==> config.mk <==
export PLATFORM = asap7
export DESIGN_NAME = alu_seq
export DESIGN_NICKNAME = d
export VERILOG_FILES = /design/src/rtl/alu_seq.sv
export SDC_FILE = /design/constraint.sdc
export NUM_CORES = 1
export LEC_CHECK = 0
export ABC_AREA = 1
export ABC_CLOCK_PERIOD_IN_PS = 1120
export BUFFER_PORTS_ARGS = -buffer_cell BUFx2_ASAP7_75t_R
export CAP_MARGIN = 20
export CORE_MARGIN = 1.2
export CORE_UTILIZATION = 40
export CORNER = WC
export DETAILED_ROUTE_END_ITERATION = 10
export GPL_ROUTABILITY_DRIVEN = 0
export PLACE_DENSITY = 0.61
export SLEW_MARGIN = 0
export SYNTH_ARGS = -nofsm -noshare
export SYNTH_HDL_FRONTEND = slang
export SYNTH_SLANG_ARGS = --single-unit
==> constraint.sdc <==
# times in ps, capacitances in fF
create_clock -name clk -period 1120 [get_ports clk]
set_clock_uncertainty 15 [all_clocks]
set_input_delay 224 -clock clk [delete_from_list [all_inputs] [get_ports clk]]
set_output_delay 224 -clock clk [all_outputs]
set_load 5 [all_outputs]
==> src/rtl/alu_seq.sv <==
// alu_seq: sequential ALU with valid/ready handshakes on request and response.
// Single-cycle ops (add/sub, logic, upper-immediate, compares, shifts) answer one
// edge after accept; unsigned multiply (af=8) and divide (af=9) iterate one bit
// per edge and answer WIDTH+1 edges after accept.
//
// Ports:
//   clk, rst_n           clock, asynchronous active-low reset
//   srcA, srcB           operands (WIDTH bits), captured on accept
//   af, i                operation select; i picks NOR (1) or upper-immediate (0) for af=7
//   in_valid, in_ready   request handshake
//   out_valid, out_ready response handshake
//   Alures, hi           primary result, upper product / remainder
//   zero, neg, ovfalu, divz  result flags
module alu_seq #(
  parameter int WIDTH = 32
) (
  input  logic             clk,
  input  logic             rst_n,
  input  logic [WIDTH-1:0] srcA,
  input  logic [WIDTH-1:0] srcB,
  input  logic [3:0]       af,
  input  logic             i,
  input  logic             in_valid,
  output logic             in_ready,
  output logic             out_valid,
  input  logic             out_ready,
  output logic [WIDTH-1:0] Alures,
  output logic [WIDTH-1:0] hi,
  output logic             zero,
  output logic             neg,
  output logic             ovfalu,
  output logic             divz
);

  localparam int SHW = $clog2(WIDTH);
  localparam int CW  = $clog2(WIDTH) + 1;
  localparam logic [CW-1:0] LAST = CW'(WIDTH - 1);

  typedef enum logic [1:0] {IDLE, BUSY, DONE} state_t;

  state_t           state_q;
  logic             rstDone_q;
  logic [WIDTH-1:0] res_q, hi_q;
  logic             zero_q, neg_q, ovf_q, divz_q;
  logic [WIDTH-1:0] accHi_q, accLo_q, opB_q;
  logic             isDiv_q, divByZero_q;
  logic [CW-1:0]    cnt_q;

  logic             accept;
  logic [WIDTH-1:0] sum, diff, res_d;
  logic             ovf_d;
  logic [SHW-1:0]   shamt;

  logic [WIDTH:0]   mulSum;
  logic [WIDTH-1:0] mulHi_d, mulLo_d;
  logic [WIDTH:0]   remSh;
  logic             remGeq;
  logic [WIDTH-1:0] divRem_d, divQ_d;
  logic [WIDTH-1:0] nextHi_d, nextLo_d;

  // in_ready stays low until the first edge after reset release
  assign in_ready  = rstDone_q & ((state_q == IDLE) | ((state_q == DONE) & out_ready));
  assign accept    = in_valid & in_ready;
  assign out_valid = (state_q == DONE);
  assign Alures    = res_q;
  assign hi        = hi_q;
  assign zero      = zero_q;
  assign neg       = neg_q;
  assign ovfalu    = ovf_q;
  assign divz      = divz_q;

  // Single-cycle result straight from the live inputs, registered on accept
  always_comb begin
    sum   = srcA + srcB;
    diff  = srcA - srcB;
    shamt = srcB[SHW-1:0];
    res_d = '0;
    ovf_d = 1'b0;
    case (af)
      4'd0: begin
        res_d = sum;
        ovf_d = (srcA[WIDTH-1] == srcB[WIDTH-1]) && (sum[WIDTH-1] != srcA[WIDTH-1]);
      end
      4'd1: res_d = sum;
      4'd2: begin
        res_d = diff;
        ovf_d = (srcA[WIDTH-1] != srcB[WIDTH-1]) && (diff[WIDTH-1] != srcA[WIDTH-1]);
      end
      4'd3:  res_d = diff;
      4'd4:  res_d = srcA & srcB;
      4'd5:  res_d = srcA | srcB;
      4'd6:  res_d = srcA ^ srcB;
      4'd7:  res_d = i ? ~(srcA | srcB) : {srcB[WIDTH/2-1:0], {(WIDTH/2){1'b0}}};
      4'd10: res_d = {{(WIDTH-1){1'b0}}, (srcA < srcB)};
      4'd11: res_d = {{(WIDTH-1){1'b0}}, ($signed(srcA) < $signed(srcB))};
      4'd12: res_d = srcA << shamt;
      4'd13: res_d = srcA >> shamt;
      4'd14: res_d = WIDTH'($signed(srcA) >>> shamt);
      default: res_d = '0;
    endcase
  end

  // One iteration step. Multiply: accHi/accLo form the product register, low
  // half initially holds the multiplier, opB holds the multiplicand. Divide:
  // accHi is the partial remainder, accLo shifts the dividend out and the
  // quotient in, opB holds the divisor. A zero divisor naturally yields an
  // all-ones quotient and a remainder equal to the dividend.
  always_comb begin
    mulSum   = {1'b0, accHi_q} + (accLo_q[0] ? {1'b0, opB_q} : {(WIDTH+1){1'b0}});
    mulHi_d  = mulSum[WIDTH:1];
    mulLo_d  = {mulSum[0], accLo_q[WIDTH-1:1]};
    remSh    = {accHi_q, accLo_q[WIDTH-1]};
    remGeq   = (remSh >= {1'b0, opB_q});
    divRem_d = remGeq ? WIDTH'(remSh - {1'b0, opB_q}) : remSh[WIDTH-1:0];
    divQ_d   = {accLo_q[WIDTH-2:0], remGeq};
    nextHi_d = isDiv_q ? divRem_d : mulHi_d;
    nextLo_d = isDiv_q ? divQ_d   : mulLo_d;
  end

  // Control FSM with registered results and flags
  always_ff @(posedge clk or negedge rst_n) begin
    if (!rst_n) begin
      state_q     <= IDLE;
      rstDone_q   <= 1'b0;
      res_q       <= '0;
      hi_q        <= '0;
      zero_q      <= 1'b0;
      neg_q       <= 1'b0;
      ovf_q       <= 1'b0;
      divz_q      <= 1'b0;
      accHi_q     <= '0;
      accLo_q     <= '0;
      opB_q       <= '0;
      isDiv_q     <= 1'b0;
      divByZero_q <= 1'b0;
      cnt_q       <= '0;
    end else begin
      rstDone_q <= 1'b1;
      case (state_q)
        IDLE, DONE: begin
          if (accept) begin
            if (af == 4'd8 || af == 4'd9) begin
              state_q     <= BUSY;
              cnt_q       <= '0;
              isDiv_q     <= af[0];
              accHi_q     <= '0;
              accLo_q     <= af[0] ? srcA : srcB;
              opB_q       <= af[0] ? srcB : srcA;
              divByZero_q <= af[0] && (srcB == '0);
            end else begin
              state_q <= DONE;
              res_q   <= res_d;
              hi_q    <= '0;
              zero_q  <= (af != 4'd15) && (res_d == '0);
              neg_q   <= (af != 4'd15) && res_d[WIDTH-1];
              ovf_q   <= ovf_d;
              divz_q  <= 1'b0;
            end
          end else if (state_q == DONE && out_ready) begin
            state_q <= IDLE;
          end
        end
        BUSY: begin
          accHi_q <= nextHi_d;
          accLo_q <= nextLo_d;
          cnt_q   <= cnt_q + 1'b1;
          if (cnt_q == LAST) begin
            state_q <= DONE;
            res_q   <= nextLo_d;
            hi_q    <= nextHi_d;
            zero_q  <= (nextLo_d == '0);
            neg_q   <= nextLo_d[WIDTH-1];
            ovf_q   <= !isDiv_q && (nextHi_d != '0);
            divz_q  <= divByZero_q;
          end
        end
        default: state_q <= IDLE;
      endcase
    end
  end

endmodule

# After elaboration in Yosys (flattened, before gate mapping)
# Index checks and enable logic that the tools add are counted.
# classes
n_addsub,5
n_lt_le_gt_ge,3
eq_ne,27
n_shift,3
n_mux,47
n_bitwise,8
n_reduce_logical,23
# op_table
op,count
32-bit 2-to-1 mux,17
32-bit case mux with 11 select lines,1
32-bit case mux with 2 select lines,4
32-bit zero test,3
32-bit less-than comparator,2
32-bit subtractor,2
32-bit by 32-bit adder with 33-bit output,1
33-bit by 32-bit >= comparator with 1-bit output,1
32-bit adder,1
32-bit bitwise AND,1
32-bit inverter,1
32-bit OR,1
32-bit nonzero test,1
32-bit by 5-bit left shift with 32-bit output,1
32-bit by 5-bit right shift with 32-bit output,1
32-bit by 5-bit >>> shifter with 32-bit output,1
32-bit XOR,1
"4-bit equality test, second input constant",7
"4-bit by 3-bit equality test with 1-bit output, second input constant",4
1-bit 2-to-1 mux,12
6-bit 2-to-1 mux,2
6-bit case mux with 2 select lines,1
1-bit case mux with 2 select lines,5
"4-bit by 2-bit equality test with 1-bit output, second input constant",2
24 further kinds,43
# totals
reg_bits,175
out_inout_bits,70
wordCells,130

# Depth between registers and ports, before layout
# Gate-level depths: netlist of the first run.
# logic_depth
word_depth,9
mapped_depth,21

# Worst setup path before layout of the first run
# Ideal clock, no wire load.
# synth_timing
path_kind,input-to-reg
startpoint,input port srcB[0]
endpoint,register zero_q (netlist: zero)
setup_ps,37.6
t_arrival_ps,784.2
slack_ps,283.2
stages,19
path_cell_list,BUFx3 INVx2 BUFx3 NOR2x1 FAx1 INVx1 OAI21x1 NAND2x2 NAND2x1 NAND2x1 NAND3x1 AOI21x1 NOR2x1 NAND2x1 NOR2x1 NAND2x1 NOR3x1 NAND3x1 AOI21x1
# synth_between
elab_chain_len,9
word_cells_on_any_way,18
# synth_rtl
item,line_no,text
start: declaration,20,"input logic [WIDTH-1:0] srcB,"
"parallel branches: the longest is 3 deep, another holds 32-bit adder",-,
32-bit case mux with 11 select lines (*),79,case (af)
32-bit zero test (*),154,zero_q <= (af != 4'd15) && (res_d == '0);
1-bit logical AND (*),154,
1-bit 2-to-1 mux (*),142,if (af == 4'd8 || af == 4'd9) begin
1-bit 2-to-1 mux (*),141,if (accept) begin
1-bit case mux with 2 select lines (*),139,case (state_q)
end signal: assignment,154,
end signal: assignment,171,zero_q <= (nextLo_d == '0);
end: declaration,44,"logic zero_q, neg_q, ovf_q, divz_q;"
# Mark *: on every way between the ends. The select of a mux whose other input is x is not followed.
# A chain may end at the register's enable or synchronous reset.

# Worst setup path in the final report of the first run
# layout_timing
startpoint,register accLo_q[0]
endpoint,register ovf_q (netlist: ovfalu)
# layout_between
elab_chain_len,7
# layout_rtl
item,line_no,text
start: declaration,45,"logic [WIDTH-1:0] accHi_q, accLo_q, opB_q;"
start signal: assignment,147,accLo_q <= af[0] ? srcA : srcB;
start signal: assignment,165,accLo_q <= nextLo_d;
32-bit 2-to-1 mux,109,"mulSum = {1'b0, accHi_q} + (accLo_q[0] ? {1'b0, opB_q} : {(WIDTH+1){1'b0}});"
32-bit by 32-bit adder with 33-bit output,109,
32-bit 2-to-1 mux,116,nextHi_d = isDiv_q ? divRem_d : mulHi_d;
32-bit nonzero test,173,ovf_q <= !isDiv_q && (nextHi_d != '0);
1-bit logical AND,173,
1-bit 2-to-1 mux,167,if (cnt_q == LAST) begin
1-bit case mux with 2 select lines,139,
end signal: assignment,156,ovf_q <= ovf_d;
end signal: assignment,173,
end: declaration,44,
# Every way passes these cells. The select of a mux whose other input is x is not followed.

==> metrics.txt, run 1 <==
outcome finished, final reports clean; DRT Pass-1 Iters 4; Yosys cell types 45; startpoint of the worst register-to-register path accLo_q[0]; die width 36.0 microns; largest net degree at the start of global routing 81; Power Density 3350 mW/mm^2; Ant. Diodes 0; grt total ovfl 0; die area 0.00130 sq mm; WL M2 5100 microns; final hold slack 74.8 ps; Rows 124; Hold EP divByZero_q; simple logic cell fraction of the synthesized area 0.342; clk slew on worst S/H paths 20 ps; # hold bufs at CTS 0; Slew headroom 0.0940; WL M3 7530 microns; Initial Util 0.402; share of cells above drive strength 1 0.175; M4 wire length 1790 microns; core area 0.00112 sq mm; fin crit period 913 ps; Final Cycle Share 0.815; Min-Delay Startpoint divByZero_q; Worst setup SP type flop; Async SR Flop Fraction 1.00; Final ANT Viol Nets 0; fmax between 1000 and 1500 MHz; worst setup margin 207 ps; Clk Latency, worst-skew pair 127 ps; Worst EP arrival 986 ps; I/O pins 143; CTS tree built; main combinational cell family by area after synthesis compound AO/OA/AOI/OAI gates; Syn. warnings 1; Pwr Total 1.58 mW; RSZ-0062 raised after global routing false; post-detail-place hpwl 12500 microns; Post-Syn Instances 4266; Vias/cell 8.15; H-Tree Depth 4; Max Cap Viol 0; Max IR drop VDD 0.00179 V; r2r endpoint ovfalu; average size of a mapped cell roughly 0.11 sq um; setup bufs post-CTS 0; DR iter-0 viols 659; Worst EP required 1193 ps; number of setup violations in the final report 0; Final Hold Fails 0; overall die height 36.0 microns; Clock Tree Buf Depth 2; Root Buffer BUFx8; Final Slew Violations 0; HP Class flop to flop; Layout Nets between 4000 and 5000; top_reg_cell synth DFFASRHQNx1; compound-gate portion of the synthesized area 0.366; post-synthesis adder-cell area fraction 0.00296; number of remaining DRC errors 0; kind of critical path flop to flop; Routed WL about 15000 microns; reg2reg path depth 18; total track usage 0.137; total CTS buffers 17; CTS resizes 0; worst slew pin tran around 290 ps; WL/cell roughly 3.2 microns; Seq cells post-synth 174; PortBufs 142; Synth Cell Area 452 sq um; leakage power roughly 4900 nW; Place WS ~140 ps; first-pass GRT wire length 21400 microns; Fin Setup TNS 0 ps; xor/xnor cell area share of the yosys netlist 0.0476; CP Capture Type flop; clk sinks between 150 and 200; CP Max Fanout 28; number of global-route vias before repair 33384; Vias 38571; sequential area share after synthesis 0.146; reg2reg setup slack a little over 200 ps; cell depth of the worst min-delay path 1; area growth from synthesis to layout 4.13%
-- stage by stage --
stage                     instance area, sq um  std cells  utilization
after floorplan                            460       4440            -
after global placement                     464       4698        0.413
after detailed placement                   464       4698        0.413
after CTS                                  471       4730        0.419
after global routing                       471       4730        0.419
final                                      471       4730        0.419
-- cell families (layout without fill, tap and decap cells) --
kind of cell	after synthesis	in the layout
xor gates and xnor gates	134	134
and+or+nand+nor	1692	1692
other	1	175
DFF	174	174
adders and majority gates	8	8
AOI/OAI and AO/OA	1497	1497
buffers and inverters	760	739
-- layout by cell type (no fill, tap or decap), types with 14 or more instances in the layout --
cell	instances
NOR2x1	668
NAND2x1	555
INVx1	499
AOI21x1	484
OAI21x1	481
AO21x1	342
AND2x2	246
TIEHIx1	175
DFFASRHQNx1	174
BUFx2	163
OA21x2	106
XOR2x2	82
AND3x1	59
XNOR2x2	50
NAND3x1	48
OR3x1	39
AO221x1	32
NOR3x1	21
BUFx16f	16
OR2x2	15
OAI22x1	14
AOI211x1	14
-- where the power goes --
part	internal [mW]	switching, mW
sequential	0.208	0.0722
clock	0.0937	0.0653
combinational	0.429	0.706
-- synthesized netlist by cell type (5+ instances only) --
cell         instances  share of area
NAND2x2             12         0.0039
NAND2x1            555           0.11
AOI211x1            14         0.0054
BUFx3               61          0.012
OR5x1                5         0.0013
OAI22x1             14         0.0045
OAI21x1            481           0.12
BUFx4f              12         0.0031
AND2x2             246          0.048
OR2x2               15         0.0029
BUFx6f               9         0.0029
XNOR2x2             50          0.018
OR3x1               39         0.0075
BUFx2              152          0.024
AND3x1              59          0.011
AOI22x1             11         0.0035
NOR2x1             668           0.13
AO221x1             32          0.010
NOR3x1              21         0.0074
DFFASRHQNx1        174           0.15
INVx2               13         0.0017
INVx1              504          0.049
OA21x2             106          0.024
NAND3x1             48          0.017
AO21x1             342          0.066
OR4x1                7         0.0016
AOI21x1            484           0.12
XOR2x2              82          0.029
NOR2x2               8         0.0026
-- layer usage --
metal  track usage  vias up  share of wire
M1               -    13975              -
M2           0.301    21486           0.34
M3           0.284     2778           0.50
M4          0.0356      320           0.12
M5          0.0428        8          0.045
M6               0        4        0.00020
M7               0        -         0.0012
-- state kept, by name, indices dropped and copies added, names as in the netlist --
signal and cells:
divByZero_q 1, ovfalu 1, rstDone_q 1, cnt_q 6, state_q 2, accLo_q 32, opB_q 32, isDiv_q 1
divz 1, Alures 32, accHi_q 32, hi 32, zero 1
-- worst max-delay path, stage by stage (launching register included) --
cell and delay [ps]:
DFFASRHQNx1 98, BUFx2 125, NOR2x1 81, XOR2x2 75, NOR2x1 46, NAND2x1 25, OAI21x1 68, AOI21x1 59
OAI21x1 46, INVx1 24, NAND2x1 21, NAND2x1 20, OAI21x1 19, NOR2x1 24, NAND2x1 21, NOR2x1 19
NAND2x1 26, OAI21x1 19, AOI21x1 18
-- cell type report --
type                    instances  area [sq um]
fillers                      6213           653
inverters                     518          23.1
repair buffers                189          14.8
flip-flops and latches        174          66.0
tie cells                     175          7.65
well taps                     311          9.07
clock inverters                10          1.18
clock buffers                  22          6.01
multi-input cells            3331           343
-- worst max path at each step --
| stage | startpoint | endpoint | slack (ps) | cells after the start |
|---|---|---|---|---|
| after floorplan | srcB[0] | zero | 283 | 19 |
| after global placement | af[0] | zero | 136 | 16 |
| after detailed placement | af[0] | zero | 139 | 16 |
| after CTS | accLo_q[0] | ovfalu | 208 | 18 |
| after global routing | accLo_q[0] | ovfalu | 171 | 18 |
| final | accLo_q[0] | ovfalu | 207 | 18 |
Note: power is estimated with default switching activity, not from simulation.
==> run 2: changes to the inputs <==
- ABC_CLOCK_PERIOD_IN_PS: 1120 -> 860
- clock period: 1120 -> 860 ps (I/O delays scaled with it)
==> run 2 against run 1 <==
Utilization increased by 1.2 points. Count of clock-buffer cells in the layout unchanged. Clock power increased by 36%. Sequential power grew 26%. Routed wire length hardly changed. Flip-flop and latch count unchanged. Die area stayed put. Non-clock buffer count increased by 158. Final area is 2.9% higher. Combinational power rose by 34%. Total power increased by 33%. Hold slack got worse by 36 ps.
==> metrics.txt, run 2 (same netlist as run 1, synthesis figures left out) <==
Rows roughly 120; Power Density 4330 mW/mm^2; Vias/cell 8.09; DP Area 477 sq um; Final Hold Fails 0; clk sinks about 170; most common cell after layout, fill and taps aside NOR2x1; Worst setup SP type flop; Ant. Diodes 0; Max Cap Viol 0; Clock Tree Buf Depth 2; overall die height 36.0 microns; CTS tree built; CP Max Fanout 20; Final Slew Violations 0; M4 wire length 1880 microns; area growth from synthesis to layout 7.20%; Max IR drop VDD 0.00220 V; die area 0.00130 sq mm; Pwr Total 2.10 mW; most frequent cells in the layout 668 x NOR2x1, 555 x NAND2x1, 499 x INVx1; Final ANT Viol Nets 0; fin crit period 828 ps; Worst EP required 928 ps; WL/cell about 3 microns; Final Instance Area 485 sq um; die width 36.0 microns; number of setup violations in the final report 0; final hold slack 39.1 ps; outcome finished, final reports clean; reg2reg path depth 17; clk slew on worst S/H paths 21 ps; Fillers 6212; WL M2 a little over 5000 microns; fmax 1210 MHz; core area ~0.0011 sq mm; PortBufs 142; leakage power 5120 nW; Placed Cells 4856; post-detail-place hpwl 12800 microns; Slew headroom 0.187; share of cells above drive strength 1 0.203; H-Tree Depth 4; Layout Nets approximately 4600; Final Non-Filler Cells a little under 5000; Top Layer Used M7; RSZ-0062 raised after global routing false; Worst EP arrival 896 ps; Final Cycle Share 0.963; Initial Util 0.402; DR iter-0 viols 710; WL M3 7570 microns; total track usage 0.136; DRT Pass-1 Iters 4; Routed WL between 15000 and 20000 microns; first-pass GRT wire length 21400 microns; largest net degree at the start of global routing 81; kind of critical path flop to flop; reg2reg setup slack about 32 ps; HP Class primary input to async pin; grt total ovfl 0; Vias between 30000 and 40000; number of global-route vias before repair about 34000; number of remaining DRC errors 0; worst slew pin tran 260 ps; total CTS buffers 17; Clk Latency, worst-skew pair 122 ps; # hold bufs at CTS 0; CP Capture Type flop; Root Buffer BUFx8; I/O pins about 140; Fin Setup TNS 0 ps
## run 2: cell count changes in the layout (fill, tap and decap cells not counted)
cell	delta
BUFx5	+3
BUFx8	+2
INVx4	-1
BUFx3	+12
BUFx6f	+14
CKINVDCx6p67	+3
BUFx2	+127
INVx3	-2
## run 2: report_power, final
part | switching, mW | total [mW] | internal, mW | leakage [nW]
clock network | 0.0897 | 0.217 | 0.127 | 154
registers | 0.0815 | 0.352 | 0.271 | 375
logic | 0.945 | 1.53 | 0.583 | 4600
total | 1.12 | 2.10 | 0.981 | 5120
## run 2: critical path, cell delays in order (launching register included)
cell and delay, ps:
DFFASRHQNx1 114, INVx1 35, BUFx2 83, AND3x1 61, NOR2x1 35, NAND2x1 47
NOR2x1 45, NAND2x1 58, AOI21x1 45, OAI21x1 35, INVx1 21, NAND2x1 21
AOI22x1 29, NAND2x1 30, NOR2x1 22, NAND3x1 30, OAI21x1 28, AOI21x1 22
## run 2: path summary, 6_finish.rpt
kind / startpoint / end
setup / recovery: accLo_q[0] / ovfalu
max in group asynchronous: rst_n / accHi_q[13]
setup reg to reg: accLo_q[0] / ovfalu
hold reg to reg: divByZero_q / divByZero_q
hold / removal: rst_n / Alures[29]
min in group clk: divByZero_q / divByZero_q
## run 2: final cells by class
class,count,area (sq um),share of cell area
Clock buffer,22,6.21,0.0128
Clock inverter,10,2.00,0.00412
Inverter,518,23.1,0.0475
Multi-Input combinational cell,3331,343,0.708
Sequential cell,174,66.0,0.136
Tap cell,311,9.07,0.0187
Tie cell,175,7.65,0.0158
Timing Repair Buffer,347,27.6,0.0570
## run 2: per-stage QoR
step | utilization | worst slack [ps]
CTS | 0.431 | 37.3
global placement | 0.424 | 15.9
finish | 0.431 | 31.7
global route | 0.431 | 4.69
floorplan | - | 75.2
detailed placement | 0.424 | 19.0
## run 2: layer usage
| layer | global-route usage | vias to the layer above |
|---|---|---|
| M1 | - | 14290 |
| M2 | 0.302 | 21961 |
| M3 | 0.287 | 2967 |
| M4 | 0.0352 | 298 |
| M5 | 0.0354 | 10 |
| M6 | 0 | 4 |
| M7 | 0 | - |
## run 2: repair_timing
action	4_1_cts	5_1_grt
setup buffers	0	0
endpoints found under the setup margin	0	1
gates resized for setup	0	1
==> run 3: changes to the inputs <==
- ABC_CLOCK_PERIOD_IN_PS: 860 -> 830
- CORE_MARGIN: 1.2 -> 1
- clock period: 860 -> 830 ps (I/O delays scaled with it)
==> run 3 against run 2 <==
Via count is 0.60% higher. Count of clock-buffer cells in the layout rose by 1. Sequential share of layout area fell by 0.22 points. Hold slack gained 1.2 ps. Critical endpoint unchanged.
==> metrics.txt, run 3 (same netlist as run 1, synthesis figures left out) <==
Placed Cells around 5000; fmax 1250 MHz; clk sinks between 150 and 200; P_int slightly above 1 mW; DR iter-0 viols 801; Clk Latency, worst-skew pair around 130 ps; Final Hold Fails 0; M4 wire length 1780 microns; core area 0.00112 sq mm; WL M3 7670 microns; net switching power 1.15 mW; Ant. Diodes 0; DRT Pass-1 Iters 4; H-Tree Depth 4; area growth from synthesis to layout 8.97%; clock share of power 0.101; I/O pins 143; Final Cycle Share 0.963; Vias/cell 7.97; CTS tree built; grt total ovfl 0; Worst EP required about 900 ps; Final Slew Violations 0; outcome finished, final reports clean; RSZ-0062 raised after global routing false; sequential group share of total power 0.166; largest net degree at the start of global routing 71; number of remaining DRC errors 0; first-pass GRT wire length 21500 microns; Slew headroom 0.182; clk slew on worst S/H paths 23 ps; switching portion of total power 0.528; total CTS buffers 17; most common cell after layout, fill and taps aside NOR2x1; Max IR drop VDD 0.00226 V; WL/cell between 3 and 4 microns; Vias roughly 40000; fin crit period 800 ps; Routed WL 15200 microns; HP Class primary input to async pin; CTS resizes 0; Worst EP arrival 869 ps; Worst setup SP type flop; CP Capture Type flop; Fillers ~6300; reg2reg setup slack 30 ps; kind of critical path flop to flop; die area 0.00127 sq mm; number of setup violations in the final report 0; Clock Tree Buf Depth 2; Layout Nets around 4700; Rows approximately 120; post-detail-place hpwl 13100 microns; Final Non-Filler Cells around 5000; Fin Setup TNS 0 ps; CP Max Fanout 7; worst slew pin tran 262 ps; WL M2 roughly 5100 microns; most frequent cells in the layout 668 x NOR2x1, 555 x NAND2x1, 498 x INVx1; Top Layer Used M7; Initial Util 0.402; total track usage 0.141; share of cells above drive strength 1 0.221; PortBufs 142; combinational fraction of design power 0.733; leakage power 5290 nW; number of global-route vias before repair about 34000; Root Buffer BUFx8; Max Cap Viol 0; Final ANT Viol Nets 0; die width ~36 microns; overall die height between 30 and 40 microns; Power Density approximately 4400 mW/mm^2
## run 3: changes by cell type in the layout (fill, tap and decap cells not counted), moves of 2 or more
cell	previous run	this run
BUFx3	24	43
CKINVDCx6p67	4	1
BUFx8	6	4
INVx3	5	7
BUFx2	290	357
BUFx6f	18	34
BUFx10	1	3
## run 3: per-stage QoR
step           hold WS [ps]  instance area (sq um)  power (mW)   util  setup WS [ps]
2_1_floorplan          64.0                    460        1.71      -           51.2
3_3_place_gp           72.0                    485        1.95  0.432           8.54
3_5_place_dp           71.1                    485        1.95  0.432           8.22
4_1_cts                43.0                    493        2.18  0.438           21.4
5_1_grt                40.1                    493        2.27  0.438           6.52
6_report               40.2                    493        2.19  0.438           30.4
## run 3: final timing paths
path                               end  depth (start not counted)   startpoint
setup / recovery                ovfalu                         19   accLo_q[0]
hold / removal              Alures[29]                          1        rst_n
setup reg to reg                ovfalu                         19   accLo_q[0]
hold reg to reg            divByZero_q                          1  divByZero_q
max in group asynchronous        hi[9]                          2        rst_n
min in group clk           divByZero_q                          1  divByZero_q
## run 3: power by group through the flow
| stage | Sequential, mW | Clock, mW | Combinational (mW) |
|---|---|---|---|
| 2_1_floorplan | 0.341 | 0 | 1.37 |
| 3_3_place_gp | 0.366 | 0 | 1.58 |
| 3_5_place_dp | 0.366 | 0 | 1.59 |
| 4_1_cts | 0.363 | 0.221 | 1.59 |
| 5_1_grt | 0.368 | 0.228 | 1.67 |
| 6_report | 0.363 | 0.221 | 1.60 |
## run 3: final cells by class
type	count	area, sq um	area share
Multi-Input combinational cell	3331	343	0.697
Sequential cell	174	66.0	0.134
Timing Repair Buffer	448	36.5	0.0739
Inverter	518	23.1	0.0468
Tap cell	311	9.07	0.0184
Tie cell	175	7.65	0.0155
Clock buffer	23	6.34	0.0129
Clock inverter	9	1.09	0.00222
## run 3: routing by layer
layer / GRT usage / up-vias
M7: 0.00131 / -
M6: 0 / 2
M5: 0.0368 / 6
M4: 0.0294 / 296
M3: 0.302 / 2748
M2: 0.312 / 22225
M1: - / 14492
## run 3: critical path, cell delays in order (launching register included)
cell and delay, ps:
DFFASRHQNx1 92, BUFx6f 41, OR3x1 66, FAx1 70, INVx1 30, NOR2x1 23, AOI21x1 34, OAI21x1 63
AOI21x1 53, OAI21x1 42, INVx1 23, NAND2x1 20, NAND2x1 22, OAI21x1 21, NOR2x1 28, NAND2x1 23
NOR2x1 20, NAND2x1 28, OAI21x1 20, AOI21x1 19
## run 3: timing repair
action | 4_1_cts | 5_1_grt
endpoints found under the setup margin | 0 | 1
hold endpoints to repair | 0 | 0
setup buffers | 0 | 4
hold buffers | 0 | 0
